### config.mk
export PLATFORM = asap7
export DESIGN_NAME = rgb888_to_rgb444_ditherer
export DESIGN_NICKNAME = d
export VERILOG_FILES = /design/src/rtl/rgb888_to_rgb444_ditherer.sv
export SDC_FILE = /design/constraint.sdc
export NUM_CORES = 1
export LEC_CHECK = 0
export BUFFER_PORTS_ARGS = -buffer_cell BUFx2_ASAP7_75t_R
export CAP_MARGIN = 10
export CORE_MARGIN = 1.5
export CORE_UTILIZATION = 65
export CORNER = BC
export CTS_BUF_LIST = BUFx2_ASAP7_75t_R
export DETAILED_ROUTE_END_ITERATION = 8
export GPL_ROUTABILITY_DRIVEN = 0
export PLACE_DENSITY = 0.89
export REMOVE_ABC_BUFFERS = 1
export SLEW_MARGIN = 20
export SYNTH_ARGS = -nofsm -noshare
export SYNTH_HDL_FRONTEND = slang
export SYNTH_SLANG_ARGS = --single-unit
### constraint.sdc
# times in ps, capacitances in fF
create_clock -name clk -period 712 [get_ports clk]
set_input_delay 71.2 -clock clk [delete_from_list [all_inputs] [get_ports clk]]
set_output_delay 71.2 -clock clk [all_outputs]
set_load 0.5 [all_outputs]
### src/rtl/rgb888_to_rgb444_ditherer.sv
// RGB888 -> RGB444 stream converter with optional 4x4 ordered dither.
// Two register stages: S1 holds c8*15 per channel plus the dither value, S2 drives m_*.
module rgb888_to_rgb444_ditherer #(
  parameter bit DITHER_DEFAULT = 1'b1,
  parameter int PIX_CNT_W      = 22
) (
  input  logic                 clk,
  input  logic                 rst_n,
  input  logic                 dither_en,
  input  logic                 s_valid,
  output logic                 s_ready,
  input  logic [23:0]          s_data,
  input  logic                 s_sof,
  input  logic                 s_eol,
  output logic                 m_valid,
  input  logic                 m_ready,
  output logic [11:0]          m_data,
  output logic                 m_sof,
  output logic                 m_eol,
  output logic [PIX_CNT_W-1:0] pix_count
);

  // Handshake: a transfer happens on a rising edge where valid && ready are both
  // high. The producer holds its payload stable while valid && !ready.

  // DITHER_DEFAULT only documents the expected power-up setting of dither_en.
  if (DITHER_DEFAULT) begin : g_dither_default_on
  end

  localparam logic [PIX_CNT_W-1:0] PIX_ONE = PIX_CNT_W'(1);

  logic [1:0]           x_phase_q, x_phase_d;
  logic [1:0]           y_phase_q, y_phase_d;
  logic                 s1_valid_q, s1_valid_d;
  logic [11:0]          s1_r_q, s1_r_d;
  logic [11:0]          s1_g_q, s1_g_d;
  logic [11:0]          s1_b_q, s1_b_d;
  logic [3:0]           s1_dith_q, s1_dith_d;
  logic                 s1_sof_q, s1_sof_d;
  logic                 s1_eol_q, s1_eol_d;
  logic                 m_valid_q, m_valid_d;
  logic [11:0]          m_data_q, m_data_d;
  logic                 m_sof_q, m_sof_d;
  logic                 m_eol_q, m_eol_d;
  logic [PIX_CNT_W-1:0] pix_count_q, pix_count_d;

  logic       s2_load;
  logic       s_xfer;
  logic       m_xfer;
  logic [1:0] cur_x;
  logic [1:0] cur_y;

  function automatic logic [3:0] bayer(input logic [1:0] y, input logic [1:0] x);
    case ({y, x})
      4'h0:    bayer = 4'd0;
      4'h1:    bayer = 4'd8;
      4'h2:    bayer = 4'd2;
      4'h3:    bayer = 4'd10;
      4'h4:    bayer = 4'd12;
      4'h5:    bayer = 4'd4;
      4'h6:    bayer = 4'd14;
      4'h7:    bayer = 4'd6;
      4'h8:    bayer = 4'd3;
      4'h9:    bayer = 4'd11;
      4'ha:    bayer = 4'd1;
      4'hb:    bayer = 4'd9;
      4'hc:    bayer = 4'd15;
      4'hd:    bayer = 4'd7;
      4'he:    bayer = 4'd13;
      default: bayer = 4'd5;
    endcase
  endfunction

  // c*15 as c*16 - c; the largest intermediate (4080) still fits in 12 bits.
  function automatic logic [11:0] times15(input logic [7:0] c);
    times15 = ({4'b0000, c} << 4) - {4'b0000, c};
  endfunction

  // Sum peaks at 3825 + 240 + 8 = 4073, so bits [11:8] never overflow 15.
  function automatic logic [3:0] quant(input logic [11:0] p, input logic [3:0] d);
    logic [11:0] sum;
    sum   = p + {4'b0000, d, 4'b0000} + 12'd8;
    quant = sum[11:8];
  endfunction

  assign s2_load = !m_valid_q || m_ready;
  assign s_ready = !s1_valid_q || s2_load;
  assign s_xfer  = s_valid && s_ready;
  assign m_xfer  = m_valid_q && m_ready;

  // A pixel carrying sof always sits at phase (0,0), even mid-line.
  assign cur_x = s_sof ? 2'd0 : x_phase_q;
  assign cur_y = s_sof ? 2'd0 : y_phase_q;

  always_comb begin
    x_phase_d  = x_phase_q;
    y_phase_d  = y_phase_q;
    s1_valid_d = s1_valid_q;
    s1_r_d     = s1_r_q;
    s1_g_d     = s1_g_q;
    s1_b_d     = s1_b_q;
    s1_dith_d  = s1_dith_q;
    s1_sof_d   = s1_sof_q;
    s1_eol_d   = s1_eol_q;
    if (s_ready) begin
      s1_valid_d = s_valid;
    end
    if (s_xfer) begin
      x_phase_d = s_eol ? 2'd0 : cur_x + 2'd1;
      y_phase_d = s_eol ? cur_y + 2'd1 : cur_y;
      s1_r_d    = times15(s_data[23:16]);
      s1_b_d    = times15(s_data[15:8]);
      s1_g_d    = times15(s_data[7:0]);
      s1_dith_d = dither_en ? bayer(cur_y, cur_x) : 4'd8;
      s1_sof_d  = s_sof;
      s1_eol_d  = s_eol;
    end
  end

  always_comb begin
    m_valid_d   = m_valid_q;
    m_data_d    = m_data_q;
    m_sof_d     = m_sof_q;
    m_eol_d     = m_eol_q;
    pix_count_d = pix_count_q;
    if (s2_load) begin
      m_valid_d = s1_valid_q;
      if (s1_valid_q) begin
        m_data_d = {quant(s1_r_q, s1_dith_q), quant(s1_g_q, s1_dith_q),
                    quant(s1_b_q, s1_dith_q)};
        m_sof_d  = s1_sof_q;
        m_eol_d  = s1_eol_q;
      end
    end
    if (m_xfer) begin
      if (m_sof_q) begin
        pix_count_d = PIX_ONE;
      end else if (!(&pix_count_q)) begin
        pix_count_d = pix_count_q + PIX_ONE;
      end
    end
  end

  always_ff @(posedge clk or negedge rst_n) begin
    if (!rst_n) begin
      x_phase_q   <= 2'd0;
      y_phase_q   <= 2'd0;
      s1_valid_q  <= 1'b0;
      s1_r_q      <= 12'd0;
      s1_g_q      <= 12'd0;
      s1_b_q      <= 12'd0;
      s1_dith_q   <= 4'd0;
      s1_sof_q    <= 1'b0;
      s1_eol_q    <= 1'b0;
      m_valid_q   <= 1'b0;
      m_data_q    <= 12'd0;
      m_sof_q     <= 1'b0;
      m_eol_q     <= 1'b0;
      pix_count_q <= '0;
    end else begin
      x_phase_q   <= x_phase_d;
      y_phase_q   <= y_phase_d;
      s1_valid_q  <= s1_valid_d;
      s1_r_q      <= s1_r_d;
      s1_g_q      <= s1_g_d;
      s1_b_q      <= s1_b_d;
      s1_dith_q   <= s1_dith_d;
      s1_sof_q    <= s1_sof_d;
      s1_eol_q    <= s1_eol_d;
      m_valid_q   <= m_valid_d;
      m_data_q    <= m_data_d;
      m_sof_q     <= m_sof_d;
      m_eol_q     <= m_eol_d;
      pix_count_q <= pix_count_d;
    end
  end

  assign m_valid   = m_valid_q;
  assign m_data    = m_data_q;
  assign m_sof     = m_sof_q;
  assign m_eol     = m_eol_q;
  assign pix_count = pix_count_q;

endmodule

### asap7_excerpts/config.mk
# Excerpt of asap7/config.mk
# A value set with ?= is a default, which the design's own settings replace.
export DONT_USE_CELLS          = *x1p*_ASAP7* *xp*_ASAP7*
export DONT_USE_CELLS          += SDF* ICG*
export IO_PLACER_H             ?= M4
export IO_PLACER_V             ?= M5
export MIN_ROUTING_LAYER       ?= M2
export MIN_CLK_ROUTING_LAYER   ?= M4
export MAX_ROUTING_LAYER       ?= M7
### asap7_excerpts/tech.lef
# Excerpt of asap7/lef/asap7_tech_1x_201209.lef
LAYER M2
  TYPE ROUTING ;
  DIRECTION HORIZONTAL ;
  WIDTH 0.018 ;
  PITCH 0.045 0.036 ;
END M2
LAYER M3
  TYPE ROUTING ;
  DIRECTION VERTICAL ;
  PITCH 0.036 ;
  WIDTH 0.018 ;
END M3
LAYER M4
  TYPE ROUTING ;
  DIRECTION HORIZONTAL ;
  PITCH 0.048 ;
  WIDTH 0.024 ;
END M4
LAYER M5
  TYPE ROUTING ;
  DIRECTION VERTICAL ;
  PITCH 0.048 ;
  WIDTH 0.024 ;
END M5
LAYER M6
  TYPE ROUTING ;
  DIRECTION HORIZONTAL ;
  PITCH 0.064 ;
  WIDTH 0.032 ;
END M6
LAYER M7
  TYPE ROUTING ;
  DIRECTION VERTICAL ;
  PITCH 0.064 ;
  WIDTH 0.032 ;
  TYPE ROUTING ;
  DIRECTION VERTICAL ;
END M7
# Excerpt of asap7/lef/asap7sc7p5t_28_R_1x_220121a.lef
SITE asap7sc7p5t
  CLASS CORE ;
  SIZE 0.054 BY 0.270 ;
END asap7sc7p5t
### asap7_excerpts/setRC.tcl
# Excerpt of asap7/setRC.tcl
# kohm/um and fF/um, for estimates until the routed wires are extracted.
set_layer_rc -layer M2 -resistance 4.62311E-02 -capacitance 1.84542E-01
set_layer_rc -layer M3 -resistance 3.63251E-02 -capacitance 1.53955E-01
set_layer_rc -layer M4 -resistance 2.03083E-02 -capacitance 1.89434E-01
set_layer_rc -layer M5 -resistance 1.93005E-02 -capacitance 1.71593E-01
set_layer_rc -layer M6 -resistance 1.18619E-02 -capacitance 1.76146E-01
set_layer_rc -layer M7 -resistance 1.25311E-02 -capacitance 1.47030E-01
set_wire_rc -signal -resistance 3.23151E-02 -capacitance 1.73323E-01
set_wire_rc -clock -resistance 5.13971E-02 -capacitance 1.44549E-01
### asap7_excerpts/cells.lib
/* An excerpt, not the whole library; the values are those that the flow read. Cells: for some kinds
   of gate, the type with the most total area after synthesis (run 1). Some cells of the worst setup
   path after synthesis (run 1) are included. Some of that path's arcs have their delay table, in
   full. Units and nominal conditions, the same in each file, are given once. Everything else is
   left out. */
/* asap7/lib/NLDM/asap7sc7p5t_AO_RVT_FF_nldm_211120.lib.gz */
library (asap7sc7p5t_AO_RVT_FF_nldm_211120) {
  delay_model : table_lookup;
  capacitive_load_unit (1,ff);
  leakage_power_unit : "1pW";
  time_unit : "1ps";
  voltage_unit : "1V";
  input_threshold_pct_fall : 50;
  input_threshold_pct_rise : 50;
  nom_temperature : 0;
  nom_voltage : 0.77;
  output_threshold_pct_fall : 50;
  output_threshold_pct_rise : 50;
  slew_lower_threshold_pct_fall : 10;
  slew_lower_threshold_pct_rise : 10;
  slew_upper_threshold_pct_fall : 90;
  slew_upper_threshold_pct_rise : 90;
  operating_conditions (PVT_0P77V_0C) {
    process : 1;
    temperature : 0;
    voltage : 0.77;
  }
  cell (AO21x1_ASAP7_75t_R) {
    area : 0.08748;
    leakage_power () {
      value : 82.0151;
    }
    pin (Y) {
      direction : output;
      function : "(A1 * A2) + (B)";
    }
    pin (A1) {
      direction : input;
      capacitance : 0.620008;
    }
    pin (A2) {
      direction : input;
      capacitance : 0.634173;
    }
    pin (B) {
      direction : input;
      capacitance : 0.634463;
    }
  }
}
/* asap7/lib/NLDM/asap7sc7p5t_INVBUF_RVT_FF_nldm_220122.lib.gz */
library (asap7sc7p5t_INVBUF_RVT_FF_nldm_211120) {
  cell (INVx1_ASAP7_75t_R) {
    area : 0.04374;
    leakage_power () {
      value : 32.6162;
    }
    pin (Y) {
      direction : output;
      function : "!A";
    }
    pin (A) {
      direction : input;
      capacitance : 0.683716;
    }
  }
}
/* asap7/lib/NLDM/asap7sc7p5t_SIMPLE_RVT_FF_nldm_211120.lib.gz */
library (asap7sc7p5t_SIMPLE_RVT_FF_nldm_250407) {
  lu_table_template (delay_template_7x7) {
    variable_1 : input_net_transition;
    variable_2 : total_output_net_capacitance;
  }
  cell (NAND2x1_ASAP7_75t_R) {
    area : 0.08748;
    cell_leakage_power : 73.0228;
    leakage_power () {
      value : 73.0228;
    }
    pin (Y) {
      direction : output;
      function : "(!A) + (!B)";
    }
    pin (A) {
      direction : input;
      capacitance : 1.07898;
    }
    pin (B) {
      direction : input;
      capacitance : 1.08055;
    }
  }
  cell (OR3x1_ASAP7_75t_R) {
    area : 0.08748;
    pin (Y) {
      direction : output;
      function : "(A) + (B) + (C)";
      timing () {
        related_pin : "C";
        timing_sense : positive_unate;
        timing_type : combinational;
        cell_fall (delay_template_7x7) {
          index_1 ("5, 10, 20, 40, 80, 160, 320");
          index_2 ("0.72, 1.44, 2.88, 5.76, 11.52, 23.04, 46.08");
          values ( \
            "19.7481, 22.3152, 26.5745, 33.9556, 47.627, 74.3527, 127.546", \
            "20.6325, 23.1986, 27.4568, 34.8433, 48.5186, 75.2448, 128.466", \
            "22.3352, 24.8895, 29.1497, 36.5426, 50.231, 76.9363, 130.167", \
            "24.8863, 27.5249, 31.9081, 39.4055, 53.1461, 79.8719, 133.097", \
            "28.8688, 31.6153, 36.1276, 43.787, 57.6517, 84.5071, 137.781", \
            "35.5537, 38.5003, 43.2339, 51.0964, 65.1403, 92.0723, 145.468", \
            "46.9844, 50.262, 55.4162, 63.687, 78.1133, 105.19, 158.615" \
          );
        }
      }
    }
    pin (A) {
      direction : input;
      capacitance : 0.653695;
    }
    pin (B) {
      direction : input;
      capacitance : 0.613187;
    }
    pin (C) {
      direction : input;
      capacitance : 0.646268;
    }
  }
  cell (XNOR2x1_ASAP7_75t_R) {
    area : 0.17496;
    pin (Y) {
      direction : output;
      function : "(A * B) + (!A * !B)";
      timing () {
        related_pin : "B";
        timing_sense : non_unate;
        timing_type : combinational;
        cell_rise (delay_template_7x7) {
          index_1 ("5, 10, 20, 40, 80, 160, 320");
          index_2 ("0.72, 1.44, 2.88, 5.76, 11.52, 23.04, 46.08");
          values ( \
            "7.48955, 9.42992, 13.1912, 20.5606, 35.1665, 64.327, 122.584", \
            "8.69749, 10.626, 14.3929, 21.7887, 36.4105, 65.5635, 123.844", \
            "10.4827, 12.7339, 16.782, 24.187, 38.8596, 68.0303, 126.346", \
            "13.1471, 15.8437, 20.5617, 28.8471, 43.7112, 72.9112, 131.223", \
            "17.0647, 20.4156, 26.1903, 36.0884, 52.9014, 82.6742, 141.003", \
            "23.2177, 27.3522, 34.4944, 46.808, 66.8938, 101.004, 160.736", \
            "32.6497, 38.0876, 47.2901, 62.5635, 87.5743, 128.546, 197.043" \
          );
        }
      }
    }
    pin (A) {
      direction : input;
      capacitance : 1.68122;
    }
    pin (B) {
      direction : input;
      capacitance : 1.69924;
    }
  }
  cell (XNOR2x2_ASAP7_75t_R) {
    area : 0.16038;
    cell_leakage_power : 154.365;
    leakage_power () {
      value : 154.365;
    }
    pin (Y) {
      direction : output;
      function : "(A * B) + (!A * !B)";
    }
    pin (A) {
      direction : input;
      capacitance : 1.08224;
    }
    pin (B) {
      direction : input;
      capacitance : 1.01434;
    }
  }
}
/* asap7/lib/NLDM/asap7sc7p5t_SEQ_RVT_FF_nldm_220123.lib */
library (asap7sc7p5t_SEQ_RVT_FF_nldm_220123) {
  lu_table_template (delay_template_7x7) {
    variable_1 : input_net_transition;
    variable_2 : total_output_net_capacitance;
  }
  cell (DFFASRHQNx1_ASAP7_75t_R) {
    area : 0.37908;
    leakage_power () {
      value : 190.671;
    }
    pin (QN) {
      direction : output;
      function : "IQN";
      timing () {
        related_pin : "CLK";
        timing_sense : non_unate;
        timing_type : rising_edge;
        cell_fall (delay_template_7x7) {
          index_1 ("5, 10, 20, 40, 80, 160, 320");
          index_2 ("0.72, 1.44, 2.88, 5.76, 11.52, 23.04, 46.08");
          values ( \
            "36.5224, 40.4407, 46.7566, 56.3899, 71.9257, 99.6584, 153.253", \
            "38.0546, 41.9779, 48.2945, 57.9249, 73.4601, 101.169, 154.744", \
            "40.8568, 44.7739, 51.0991, 60.73, 76.2625, 103.966, 157.508", \
            "45.0069, 48.9207, 55.2367, 64.8754, 80.4174, 108.155, 161.747", \
            "50.5199, 54.4289, 60.7485, 70.3828, 85.9414, 113.695, 167.257", \
            "57.7569, 61.6462, 67.9493, 77.5765, 93.1119, 120.851, 174.49", \
            "66.8251, 70.6945, 76.9778, 86.5942, 102.135, 129.85, 183.41" \
          );
        }
      }
    }
    pin (CLK) {
      direction : input;
      capacitance : 0.503152;
    }
    pin (D) {
      direction : input;
      capacitance : 0.623429;
    }
    pin (RESETN) {
      direction : input;
      capacitance : 0.802909;
    }
    pin (SETN) {
      direction : input;
      capacitance : 1.16446;
    }
    ff (IQN,IQNN) {
      clear : "!SETN";
      clocked_on : "CLK";
      next_state : "!D";
      preset : "!RESETN";
    }
  }
}
# Word-level counts from Yosys, hierarchy flattened
# Memories as Yosys holds them, arrays and structs flattened.
# Cells that the tools add are included.
[totals]
input_bits = 31
mem_count = 1
output_inout_bits = 38
rom_bits = 64
ff_bits = 84
[op_classes]
muxes = 7
add_sub_neg = 12
n_reduce_logical = 9
n_eq_ne = 1
[memory_table]
columns = ["name", "words", "width", "read_ports", "rd_ports_with_merged_regs", "write_ports", "line", "rtl"]
rows = [
  ["(no name shown)", 16, 4, 1, 0, 0, "54", "case ({y, x})"],
]
[ops]
columns = ["op", "n"]
rows = [
  ["$mux 22", 2],
  ["$add 12x4->12 const B", 3],
  ["$add 12x8->12", 3],
  ["$sub 12x8->12", 3],
  ["$add 22x1->22 const B", 1],
  ["$reduce_and 22->1", 1],
  ["$mux 2", 4],
  ["$add 2x1->2 const B", 2],
  ["$mux 4", 1],
  ["$reduce_and 2->1", 2],
  ["$logic_and 1x1->1", 2],
  ["$logic_not 1->1", 2],
  ["$logic_or 1x1->1", 2],
  ["$ne 2x2->1 const B", 1],
]

# Depth between registers and ports, before layout
# Gate-level depths: netlist (run 1).
[logic_depth]
word_depth = 4
mapped_depth = 7
mapped_depth_nobuf = 6

# Worst setup path before layout (run 1)
# No wires, ideal clock.
[synth_path]
path_type = "register to register"
from = "register pix_count_q[0] (netlist: pix_count[0])"
to = "register pix_count_q[20] (netlist: pix_count[20])"
slack_ps = 473.7
synth_period_minus_slack_ps = 238.3
stages_incl_launch_ff = 7
required_time_ps = 697.4
t_arrival_ps = 223.7
n_path_buf = 0
path_cell_list = "DFFASRHQNx1 > OR4x2 > OR4x2 > OR4x2 > OR3x1 > XNOR2x1 > AND2x4"
[synth_between]
elab_chain_len = 3
word_cells_on_any_way = 6
[synth_lines]
columns = ["item", "line", "rtl"]
rows = [
  ["from (decl)", "45", "logic [PIX_CNT_W-1:0] pix_count_q, pix_count_d;"],
  ["from (signal assigned)", "174", "pix_count_q <= pix_count_d;"],
  ["$add 22x1->22 / $reduce_and 22->1 (equally long branches)", "139, 138", ""],
  ["$mux 22 / $ne 2x2->1 (equally long branches)", "n/a", ""],
  ["$mux 22 / $reduce_and 2->1 (equally long branches)", "n/a", ""],
]
# Parallel ways exist; a longest one is shown, timed or not. The select of a mux whose other input is x is not followed.
# A chain may end at the register's enable or synchronous reset.

# Worst setup path after layout (run 1)
[layout_path]
from = "register pix_count_q[0] (netlist: pix_count[0])"
to = "register pix_count_q[18] (netlist: pix_count[18])"
# Same word-level chain as after synthesis.

# Use of the excerpt's cells after synthesis (run 1)
[synth_cell_usage]
columns = ["cell", "n", "total_area_um2"]
rows = [
  ["DFFASRHQNx1", 75, 28.431],
  ["XNOR2x2", 35, 5.613],
  ["AO21x1", 47, 4.112],
  ["INVx1", 68, 2.974],
  ["NAND2x1", 32, 2.799],
  ["OR3x1", 22, 1.925],
  ["XNOR2x1", 1, 0.175],
  ["other types (30)", 229, 24.596],
  ["total", 509, 70.626],
]

# Cell delays on the worst setup path before layout (run 1)
# No wires, ideal clock.
[synth_launch]
path_type = "register to register"
launch_clk_at_ps = 0.0
[synth_path_arcs]
columns = ["cell", "pins", "edges", "in_slew_ps", "fanout", "load_cap_fF", "cell_delay_ps", "out_arrival_ps"]
rows = [
  ["DFFASRHQNx1", "CLK -> QN", "rise -> fall", 0.0, 7, 4.84, 51.8, 51.8],
  ["OR4x2", "A -> Y", "fall -> fall", 36.1, 5, 4.42, 42.2, 93.9],
  ["OR4x2", "C -> Y", "fall -> fall", 20.1, 7, 4.79, 40.5, 134.5],
  ["OR4x2", "B -> Y", "fall -> fall", 20.9, 5, 4.08, 38.6, 173.1],
  ["OR3x1", "C -> Y", "fall -> fall", 19.1, 1, 1.70, 25.5, 198.6],
  ["XNOR2x1", "B -> Y", "fall -> rise", 13.5, 1, 1.09, 10.4, 208.9],
  ["AND2x4", "B -> Y", "rise -> rise", 14.7, 1, 0.62, 14.8, 223.7],
]
[synth_capture]
t_arrival_ps = 223.7
required_time_ps = 697.4
slack_ps = 473.7

==> flow_metrics.env, run 1 <==
export IMPL_status="finished, final reports clean"
export IMPL_grtUsageTotal_pct=8.53
export IMPL_synth_common_cells="DFFASRHQNx1, INVx1, AO21x1"
export IMPL_routed_via_density=6.88
export IMPL_synth_seq_area_share_pct=40.3
export IMPL_cts_root_buf="BUFx2"
export IMPL_final_period_utilization_pct=36.5
export IMPL_power_density_nw_per_um2=5450
export IMPL_synthArstFlopShare_pct=100
export IMPL_cts_hold_buffers=0
export IMPL_fmax_mhz=3850
export IMPL_syn_avg_cell_area_um2=0.139
export IMPL_finalSetupViolCount=0
export IMPL_insertion_delay_ps=48
export IMPL_synthSimpleGateAreaFrac_pct=21.5
export IMPL_max_slew_margin_pct=66.9
export IMPL_area_growth_syn_to_layout_pct=15.8
export IMPL_vdd_drop_max_mv=3.14
export IMPL_synth_most_common_cell="DFFASRHQNx1"
export IMPL_crit_family="simple AND/OR/NAND/NOR gates"
export IMPL_clk_pin_slew_worst_paths_ps=28
export IMPL_syn_area_um2=70.6
export IMPL_drive_above_1_share_pct=33.2
export IMPL_synth_top_cell_area_share_pct=40.3
export IMPL_maxCapViolations=0
export IMPL_dr_pass1_iters=4
export IMPL_post_drt_wl_per_cell_um=1.73
export IMPL_clock_path_buffers=2
export IMPL_post_cts_setup_buffers=0
export IMPL_cts_sinks=75
export IMPL_cts_resized=0
export IMPL_synth_top_area_cell="DFFASRHQNx1"
export IMPL_synth_xor_area_share_pct=9.79
export IMPL_initial_core_util_pct=66.4
export IMPL_synth_comb_area_leader="simple AND/OR/NAND/NOR gates"
export IMPL_crit_path_max_fanout=7
export IMPL_cts_tree="built"
export IMPL_hold_path_class="input port to register"
export IMPL_overflow=0
export IMPL_io_buffer_count=68
export IMPL_drc=0
export IMPL_yosysWarningCount=1
export IMPL_end_kind="register"
export IMPL_grt_setup_unrepaired="false"
export IMPL_worstMarginPinSlew_ps=106
export IMPL_synthFlopType="DFFASRHQNx1"
export IMPL_netlist_instances=509
export IMPL_cp_common_cell="OR4x2"
export IMPL_ys_ff_latch=75
export IMPL_core_area_um2=106
export IMPL_finClkSkew_ps=4.92
export IMPL_startpoint_type="register"
export IMPL_fill_cells=539
export IMPL_crit_arrival_ps=294
export IMPL_hold_violations=0
export IMPL_cp_cell_sequence="OR4x2 -> OR4x2 -> OR4x1 -> OR3x1 -> NAND2x1 -> OA211x2"
export IMPL_grt_pass1_wl_mm=2.09
export IMPL_place_area_um2=79.7
export IMPL_vias=5000
export IMPL_required_ps=746
export IMPL_crit_path_max_incr_delay_ps=62
export IMPL_drtAntennaViolNets=0
export IMPL_num_antenna_cells=0
export IMPL_synth_fa_ha_area_share_pct=1.59
export IMPL_path_buf_inv=0
export IMPL_cts_htree_levels=3
export IMPL_die_area_um2=180
export IMPL_ys_top_cells_by_area="DFFASRHQNx1, XNOR2x2, AO21x1"
export IMPL_pin_count=69
export IMPL_p_leak_nw=41.8
export IMPL_drt_iter0_markers=80
export IMPL_core_rowCount=38
export IMPL_critPathSlowestCell="DFFASRHQNx1"
export IMPL_nets=678
export IMPL_die_w_um=13.4
export IMPL_dieHeight_um=13.4
export IMPL_synth_cell_type_count=37
export IMPL_final_area_um2=81.8
export IMPL_wirelength_mm=1.26
export IMPL_setup_tns_ps=0
export IMPL_min_period_ps=260
export IMPL_grt_pass1_vias=4639
export IMPL_drv_slew=0
export IMPL_grt_max_degree=76
export IMPL_crit_type="register to register"
export IMPL_synth_compound_area_share_pct=20.4
export IMPL_numCtsBuffers=9
export IMPL_place_hpwl_um=944
-- through the flow --
stage                     hold slack [ps]  setup slack, ps  utilization [%]  instances  power (mW)
after global placement               40.4              395             74.7        706       0.368
after floorplan                      38.9              439                -        562       0.329
after CTS                            33.3              421             76.0        723       0.445
final                                34.6              452             76.9        727       0.446
after detailed placement             40.9              391             74.9        707       0.372
after global routing                 30.9              448             76.9        727       0.462
-- metal layers --
layer | vias to the layer above | GRT usage [%] | wire length [µm]
M5 | 0 | 2.39 | 41
M3 | 339 | 18.3 | 643
M4 | 36 | 2.66 | 137
M1 | 1904 | - | -
M6 | 0 | 0 | 0
M7 | - | 0 | 0
M2 | 2721 | 18.1 | 435
-- registers in the layout (all words and copies together), names as in the netlist, 2 cells and up --
name and count:
m_data 12, s1_g_q 9, s1_dith_q 4, pix_count 22
x_phase_q 2, s1_b_q 9, s1_r_q 9, y_phase_q 2
-- final cells by class --
| cell class | instances | area, µm² | area share [%] |
|---|---|---|---|
| clock buffers | 11 | 0.802 | 0.980 |
| repair buffers | 73 | 6.15 | 7.52 |
| inverters | 68 | 2.97 | 3.64 |
| flip-flops and latches | 75 | 28.4 | 34.8 |
| clock inverters | 5 | 0.292 | 0.357 |
| multi-input cells | 344 | 37.6 | 46.0 |
| tie cells | 75 | 3.28 | 4.01 |
| well taps | 76 | 2.22 | 2.71 |
-- power by group --
part / switching [mW] / internal, mW / total [mW]
clock network: 0.0537 / 0.0227 / 0.0764
logic: 0.0743 / 0.101 / 0.175
registers: 0.0317 / 0.163 / 0.195
total: 0.160 / 0.286 / 0.446
-- worst paths after layout --
kind	from	end	slack (ps)	cells past startpoint
worst max-delay path	pix_count[0]	pix_count[18]	452	6
worst min-delay path	m_ready	m_valid	35	2
worst max register to register	pix_count[0]	pix_count[18]	452	6
worst min register to register	s1_valid_q	m_valid	41	1
max in group asynchronous	rst_n	s1_valid_q	593	3
min in group asynchronous	rst_n	m_data[9]	36	1
-- placed cells by master, fill, tap and decap left out, types with 2 or more instances in the layout --
cell	instances
AND2x2	17
AND3x1	19
AO211x2	2
AO21x1	47
AO221x1	3
AO22x1	8
AOI211x1	3
AOI21x1	10
BUFx10	2
BUFx16f	2
BUFx2	79
DFFASRHQNx1	75
INVx1	68
INVx2	5
MAJx2	7
NAND2x1	32
NOR2x1	29
NOR3x1	4
OA211x2	8
OA21x2	24
OA31x2	2
OAI21x1	17
OR2x2	16
OR3x1	22
OR3x2	3
OR4x1	12
OR4x2	3
OR5x1	5
TIEHIx1	75
XNOR2x2	35
XOR2x2	7
-- logic make-up after synthesis --
kind of cell | after synthesis
DFF | 75
and+or+nand+nor | 164
adders and majority gates | 8
AOI/OAI and AO/OA | 129
xor gates and xnor gates | 43
other | 1
buffers and inverters | 89
(Power assumes the default switching activity.)
==> run 2: changes to the inputs <==
--- a/config.mk
+++ b/config.mk
@@ -8,12 +8,12 @@
 export BUFFER_PORTS_ARGS = -buffer_cell BUFx2_ASAP7_75t_R
 export CAP_MARGIN = 10
 export CORE_MARGIN = 1.5
-export CORE_UTILIZATION = 65
+export CORE_UTILIZATION = 54
 export CORNER = BC
 export CTS_BUF_LIST = BUFx2_ASAP7_75t_R
 export DETAILED_ROUTE_END_ITERATION = 8
 export GPL_ROUTABILITY_DRIVEN = 0
-export PLACE_DENSITY = 0.89
+export PLACE_DENSITY = 0.8
 export REMOVE_ABC_BUFFERS = 1
 export SLEW_MARGIN = 20
 export SYNTH_ARGS = -nofsm -noshare
==> constraint.sdc (replaced) <==
# times in ps, capacitances in fF
create_clock -name clk -period 215 [get_ports clk]
set_input_delay 21.5 -clock clk [delete_from_list [all_inputs] [get_ports clk]]
set_output_delay 21.5 -clock clk [all_outputs]
set_load 0.5 [all_outputs]
==> flow_metrics.env, run 2 (synthesis results as in run 1) <==
export IMPL_crit_arrival_ps=252
export IMPL_p_clk_share_pct=16.7
export IMPL_dr_pass1_iters=4
export IMPL_crit_path_max_incr_delay_ps=47
export IMPL_drt_iter0_markers=109
export IMPL_cts_sinks=75
export IMPL_hold_path_class="input port to register"
export IMPL_post_drt_wl_per_cell_um=1.68
export IMPL_cts_root_buf="BUFx2"
export IMPL_hold_violations=0
export IMPL_m2Wirelength_um=471
export IMPL_grt_max_degree=51
export IMPL_fin_util_pct=67.3
export IMPL_cp_common_cell="OR4x2"
export IMPL_power_density_nw_per_um2=17800
export IMPL_comb_power_share_pct=41.8
export IMPL_finalNonFillerCells=775
export IMPL_hold_path_depth=4
export IMPL_drive_above_1_share_pct=37.2
export IMPL_worstMarginPinSlew_ps=83.3
export IMPL_die_w_um=14.4
export IMPL_wirelength_mm=1.30
export IMPL_io_buffer_count=68
export IMPL_postLayoutSetupSlackWorst_ps=-2.91
export IMPL_setup_tns_ps=-3.33
export IMPL_final_period_utilization_pct=101
export IMPL_dieHeight_um=14.4
export IMPL_status="finished, violations left"
export IMPL_grt_setup_unrepaired="true"
export IMPL_cp_cell_sequence="OR4x2 -> OR4x2 -> OR4x1 -> OR3x1 -> NAND2x1 -> OA211x2"
export IMPL_numCtsBuffers=9
export IMPL_core_area_um2=126
export IMPL_holdWs_ps=4.18
export IMPL_p_leak_nw=45.1
export IMPL_power_switching_mw=0.538
export IMPL_dp_cells=744
export IMPL_core_rowCount=41
export IMPL_multi_input_comb_area_um2=37.6
export IMPL_power_frac_seq_pct=41.5
export IMPL_largest_register_ffs=22
export IMPL_die_area_um2=208
export IMPL_required_ps=249
export IMPL_crit_type="register to register"
export IMPL_fmax_mhz=4590
export IMPL_pin_count=69
export IMPL_clock_path_buffers=2
export IMPL_drv_slew=0
export IMPL_violations="setup timing"
export IMPL_place_area_um2=82.6
export IMPL_num_antenna_cells=0
export IMPL_finClkSkew_ps=4.24
export IMPL_crit_path_max_fanout=6
export IMPL_initial_core_util_pct=56.0
export IMPL_routed_via_density=6.62
export IMPL_rr_worst_depth=6
export IMPL_dr_wl_m4_um=123
export IMPL_final_area_um2=84.8
export IMPL_cts_tree="built"
export IMPL_max_slew_margin_pct=74.0
export IMPL_fill_cells=642
export IMPL_switching_share_pct=35.6
export IMPL_regArea_um2=28.4
export IMPL_grt_pass1_wl_mm=2.19
export IMPL_startpoint_type="register"
export IMPL_maxCapViolations=0
export IMPL_end_kind="register"
export IMPL_place_hpwl_mm=1.02
export IMPL_insertion_delay_ps=47
export IMPL_dr_wl_m3_um=669
export IMPL_nets=720
export IMPL_drc=0
export IMPL_final_common_cell="BUFx2"
export IMPL_area_growth_syn_to_layout_pct=20.1
export IMPL_vdd_drop_max_mv=6.13
export IMPL_critPathSlowestCell="DFFASRHQNx1"
export IMPL_mostFrequentLayoutCells="BUFx2, DFFASRHQNx1, TIEHIx1"
export IMPL_finalSetupViolCount=2
export IMPL_min_period_ps=218
export IMPL_place_ws_ps=-8.76
export IMPL_drtAntennaViolNets=0
export IMPL_power_total_mw=1.51
export IMPL_overflow=0
export IMPL_cts_htree_levels=3
export IMPL_clk_pin_slew_worst_paths_ps=27
export IMPL_grtUsageTotal_pct=7.78
export IMPL_p_int_mw=0.975
export IMPL_grt_pass1_vias=4832
export IMPL_vias=5128
[run 2: cell type report]
type                            count  share of cell area, %
Multi-Input combinational cell    344                   44.4
Sequential cell                    75                   33.5
Timing Repair Buffer              115                   10.6
Tie cell                           75                   3.87
Inverter                           68                   3.51
Tap cell                           82                   2.82
Clock buffer                       11                  0.945
Clock inverter                      5                  0.344
[run 2: worst max-delay path, delay by kind of cell, from the launching register on]
kind	cells	cell delay, ps
simple gates	5	138
flops	1	47
compound gates	1	20
[run 2: worst paths after layout]
check                      slack (ps)             to         start
min                                 4      s1_r_q[3]    s_data[19]
min reg2reg                        41      s1_r_q[5]     s1_r_q[5]
max reg2reg                        -3  pix_count[18]  pix_count[1]
min in group asynchronous           7  pix_count[12]         rst_n
max                                -3  pix_count[18]  pix_count[1]
max in group asynchronous         173   s1_dith_q[3]         rst_n
[run 2: what timing repair did]
action	CTS	global route
endpoints found under the hold margin	37	1
endpoints found under the setup margin	9	5
hold buffers	12	1
setup buffers	1	1
pin swaps	5	3
gates resized for setup	0	1
[run 2: layer usage]
metal / track usage (%) / share of wire, % / up-vias
M7: 0 / 0 / -
M6: 0 / 0 / 0
M2: 16.8 / 36 / 2794
M3: 16.6 / 51 / 305
M5: 2.12 / 2.9 / 0
M4: 2.48 / 9.4 / 42
M1: - / - / 1987
[run 2: power by group through the flow]
stage / logic (mW) / clock network, mW / registers [mW]
after floorplan: 0.448 / 0 / 0.643
after global placement: 0.616 / 0 / 0.638
after detailed placement: 0.625 / 0 / 0.641
after CTS: 0.634 / 0.255 / 0.628
after global routing: 0.664 / 0.273 / 0.635
final: 0.633 / 0.252 / 0.628
==> run 3: changes to the inputs <==
--- a/config.mk
+++ b/config.mk
@@ -5,14 +5,16 @@
 export SDC_FILE = /design/constraint.sdc
 export NUM_CORES = 1
 export LEC_CHECK = 0
-export BUFFER_PORTS_ARGS = -buffer_cell BUFx2_ASAP7_75t_R
+export BUFFER_PORTS_ARGS = -buffer_cell BUFx4_ASAP7_75t_R
 export CAP_MARGIN = 10
+export CORE_ASPECT_RATIO = 0.9
 export CORE_MARGIN = 1.5
 export CORE_UTILIZATION = 54
 export CORNER = BC
 export CTS_BUF_LIST = BUFx2_ASAP7_75t_R
 export DETAILED_ROUTE_END_ITERATION = 8
 export GPL_ROUTABILITY_DRIVEN = 0
+export GPL_TIMING_DRIVEN = 0
 export PLACE_DENSITY = 0.8
 export REMOVE_ABC_BUFFERS = 1
 export SLEW_MARGIN = 20
==> flow_metrics.env, run 3 (synthesis results as in run 1) <==
export IMPL_status="finished, violations left"
export IMPL_violations="setup timing"
export IMPL_core_area_um2=127
export IMPL_routed_via_density=6.77
export IMPL_drive_above_1_share_pct=37.2
export IMPL_finClkSkew_ps=4.87
export IMPL_power_switching_mw=0.551
export IMPL_num_antenna_cells=0
export IMPL_p_leak_nw=47.9
export IMPL_hp_start="s_data[23]"
export IMPL_area_growth_syn_to_layout_pct=22.8
export IMPL_place_area_um2=81.8
export IMPL_dr_wl_m4_um=116
export IMPL_core_rowCount=39
export IMPL_mostFrequentLayoutCells="DFFASRHQNx1, TIEHIx1, INVx1, BUFx4, AO21x1"
export IMPL_largest_register_ffs=22
export IMPL_final_period_utilization_pct=105
export IMPL_drt_iter0_markers=98
export IMPL_grt_pass1_wl_mm=2.22
export IMPL_die_area_um2=208
export IMPL_clock_path_buffers=2
export IMPL_crit_path_max_incr_delay_ps=48
export IMPL_fmax_mhz=4430
export IMPL_power_density_nw_per_um2=18000
export IMPL_die_w_um=15.1
export IMPL_switching_share_pct=35.2
export IMPL_fill_cells=707
export IMPL_cts_tree="built"
export IMPL_vias=5162
export IMPL_cts_htree_levels=3
export IMPL_place_hpwl_um=955
export IMPL_worstMarginPinSlew_ps=147
export IMPL_power_frac_seq_pct=40.2
export IMPL_dr_pass1_iters=2
export IMPL_drv_slew=0
export IMPL_dr_wl_m3_um=673
export IMPL_p_int_mw=1.01
export IMPL_drc=0
export IMPL_holdWs_ps=4.31
export IMPL_insertion_delay_ps=48
export IMPL_pin_count=69
export IMPL_vdd_drop_max_mv=5.96
export IMPL_clk_pin_slew_worst_paths_ps=28
export IMPL_critPathSlowestCell="DFFASRHQNx1"
export IMPL_crit_arrival_ps=261
export IMPL_startpoint_type="register"
export IMPL_numCtsBuffers=9
export IMPL_required_ps=250
export IMPL_regArea_um2=28.4
export IMPL_min_period_ps=226
export IMPL_nets=712
export IMPL_m2Wirelength_um=505
export IMPL_postLayoutSetupSlackWorst_ps=-10.8
export IMPL_p_clk_share_pct=16.8
export IMPL_grt_pass1_vias=4776
export IMPL_grt_max_degree=76
export IMPL_maxCapViolations=0
export IMPL_place_ws_ps=-77.3
export IMPL_finalSetupViolCount=5
export IMPL_cp_common_cell="OR4x2"
export IMPL_io_buffer_count=68
export IMPL_cp_startpoint="pix_count[2]"
export IMPL_comb_power_share_pct=42.9
export IMPL_wirelength_mm=1.33
export IMPL_overflow=0
export IMPL_cp_cell_sequence="OR4x2 -> OR4x2 -> OR4x1 -> OR3x1 -> NAND2x1 -> OA211x2"
export IMPL_grtUsageTotal_pct=7.86
export IMPL_cts_root_buf="BUFx2"
export IMPL_cts_sinks=75
export IMPL_grt_setup_unrepaired="true"
export IMPL_crit_path_max_fanout=6
export IMPL_r2r_start="pix_count[2]"
export IMPL_post_drt_wl_per_cell_um=1.74
export IMPL_end_kind="register"
export IMPL_setup_tns_ps=-25.8
export IMPL_drtAntennaViolNets=0
export IMPL_hold_violations=0
export IMPL_final_area_um2=86.8
export IMPL_hold_path_class="input port to register"
export IMPL_initial_core_util_pct=55.7
export IMPL_max_slew_margin_pct=53.9
export IMPL_crit_type="register to register"
export IMPL_multi_input_comb_area_um2=38.2
export IMPL_dieHeight_um=13.8
-- run 3: changes by cell type in the layout (fill, tap and decap cells not counted), sizes merged --
cell	delta
BUF	-10
INV	+1
NAND2	+1
-- run 3: path summary, 6_finish.rpt --
path / to / slack, ps / cells after the start
min reg2reg: m_valid / 41 / 1
max: pix_count[18] / -11 / 6
min in group asynchronous: pix_count[17] / 6 / 2
max reg2reg: pix_count[18] / -11 / 6
max in group asynchronous: s1_b_q[8] / 169 / 2
min: s1_r_q[11] / 4 / 4
-- run 3: routing by layer --
metal / vias to the layer above / track usage [%] / part of all wire [%]
M7: - / 0 / 0
M6: 0 / 0 / 0
M5: 0 / 2.34 / 2.6
M4: 49 / 1.97 / 8.7
M3: 318 / 16.3 / 51
M2: 2824 / 17.8 / 38
M1: 1971 / - / -
-- run 3: metrics by stage --
step	power [mW]	util, %	cells
3_5_place_dp	1.27	64.5	709
6_report	1.57	68.4	763
2_1_floorplan	1.09	-	562
3_3_place_gp	1.26	64.3	708
4_1_cts	1.56	67.5	752
5_1_grt	1.62	68.4	763
-- run 3: what timing repair did --
action	4_1_cts	5_1_grt
hold buffers	7	1
resized for setup	5	4
setup endpoints to repair	50	11
gates cloned	1	0
setup buffers	19	10
pin swaps	13	10
hold endpoints to repair	22	1
-- run 3: power by group through the flow --
stage / Sequential [mW] / Clock (mW) / Combinational [mW]
floorplan: 0.643 / 0 / 0.448
global placement: 0.655 / 0 / 0.604
detailed placement: 0.658 / 0 / 0.614
CTS: 0.632 / 0.267 / 0.659
global route: 0.637 / 0.282 / 0.704
finish: 0.630 / 0.264 / 0.672
-- run 3: worst max-delay path, delay by kind of cell (launching register included) --
kind / cells / cell delay, ps
AND/OR/NAND/NOR: 5 / 145
flip-flops: 1 / 48
AO/OA/AOI/OAI: 1 / 19
-- run 3: final cells by class --
cell class	count	area share (%)
Timing Repair Buffer	106	12.0
Clock buffer	10	0.840
Tap cell	78	2.62
Inverter	68	3.43
Clock inverter	6	0.471
Multi-Input combinational cell	345	44.1
Tie cell	75	3.78
Sequential cell	75	32.8
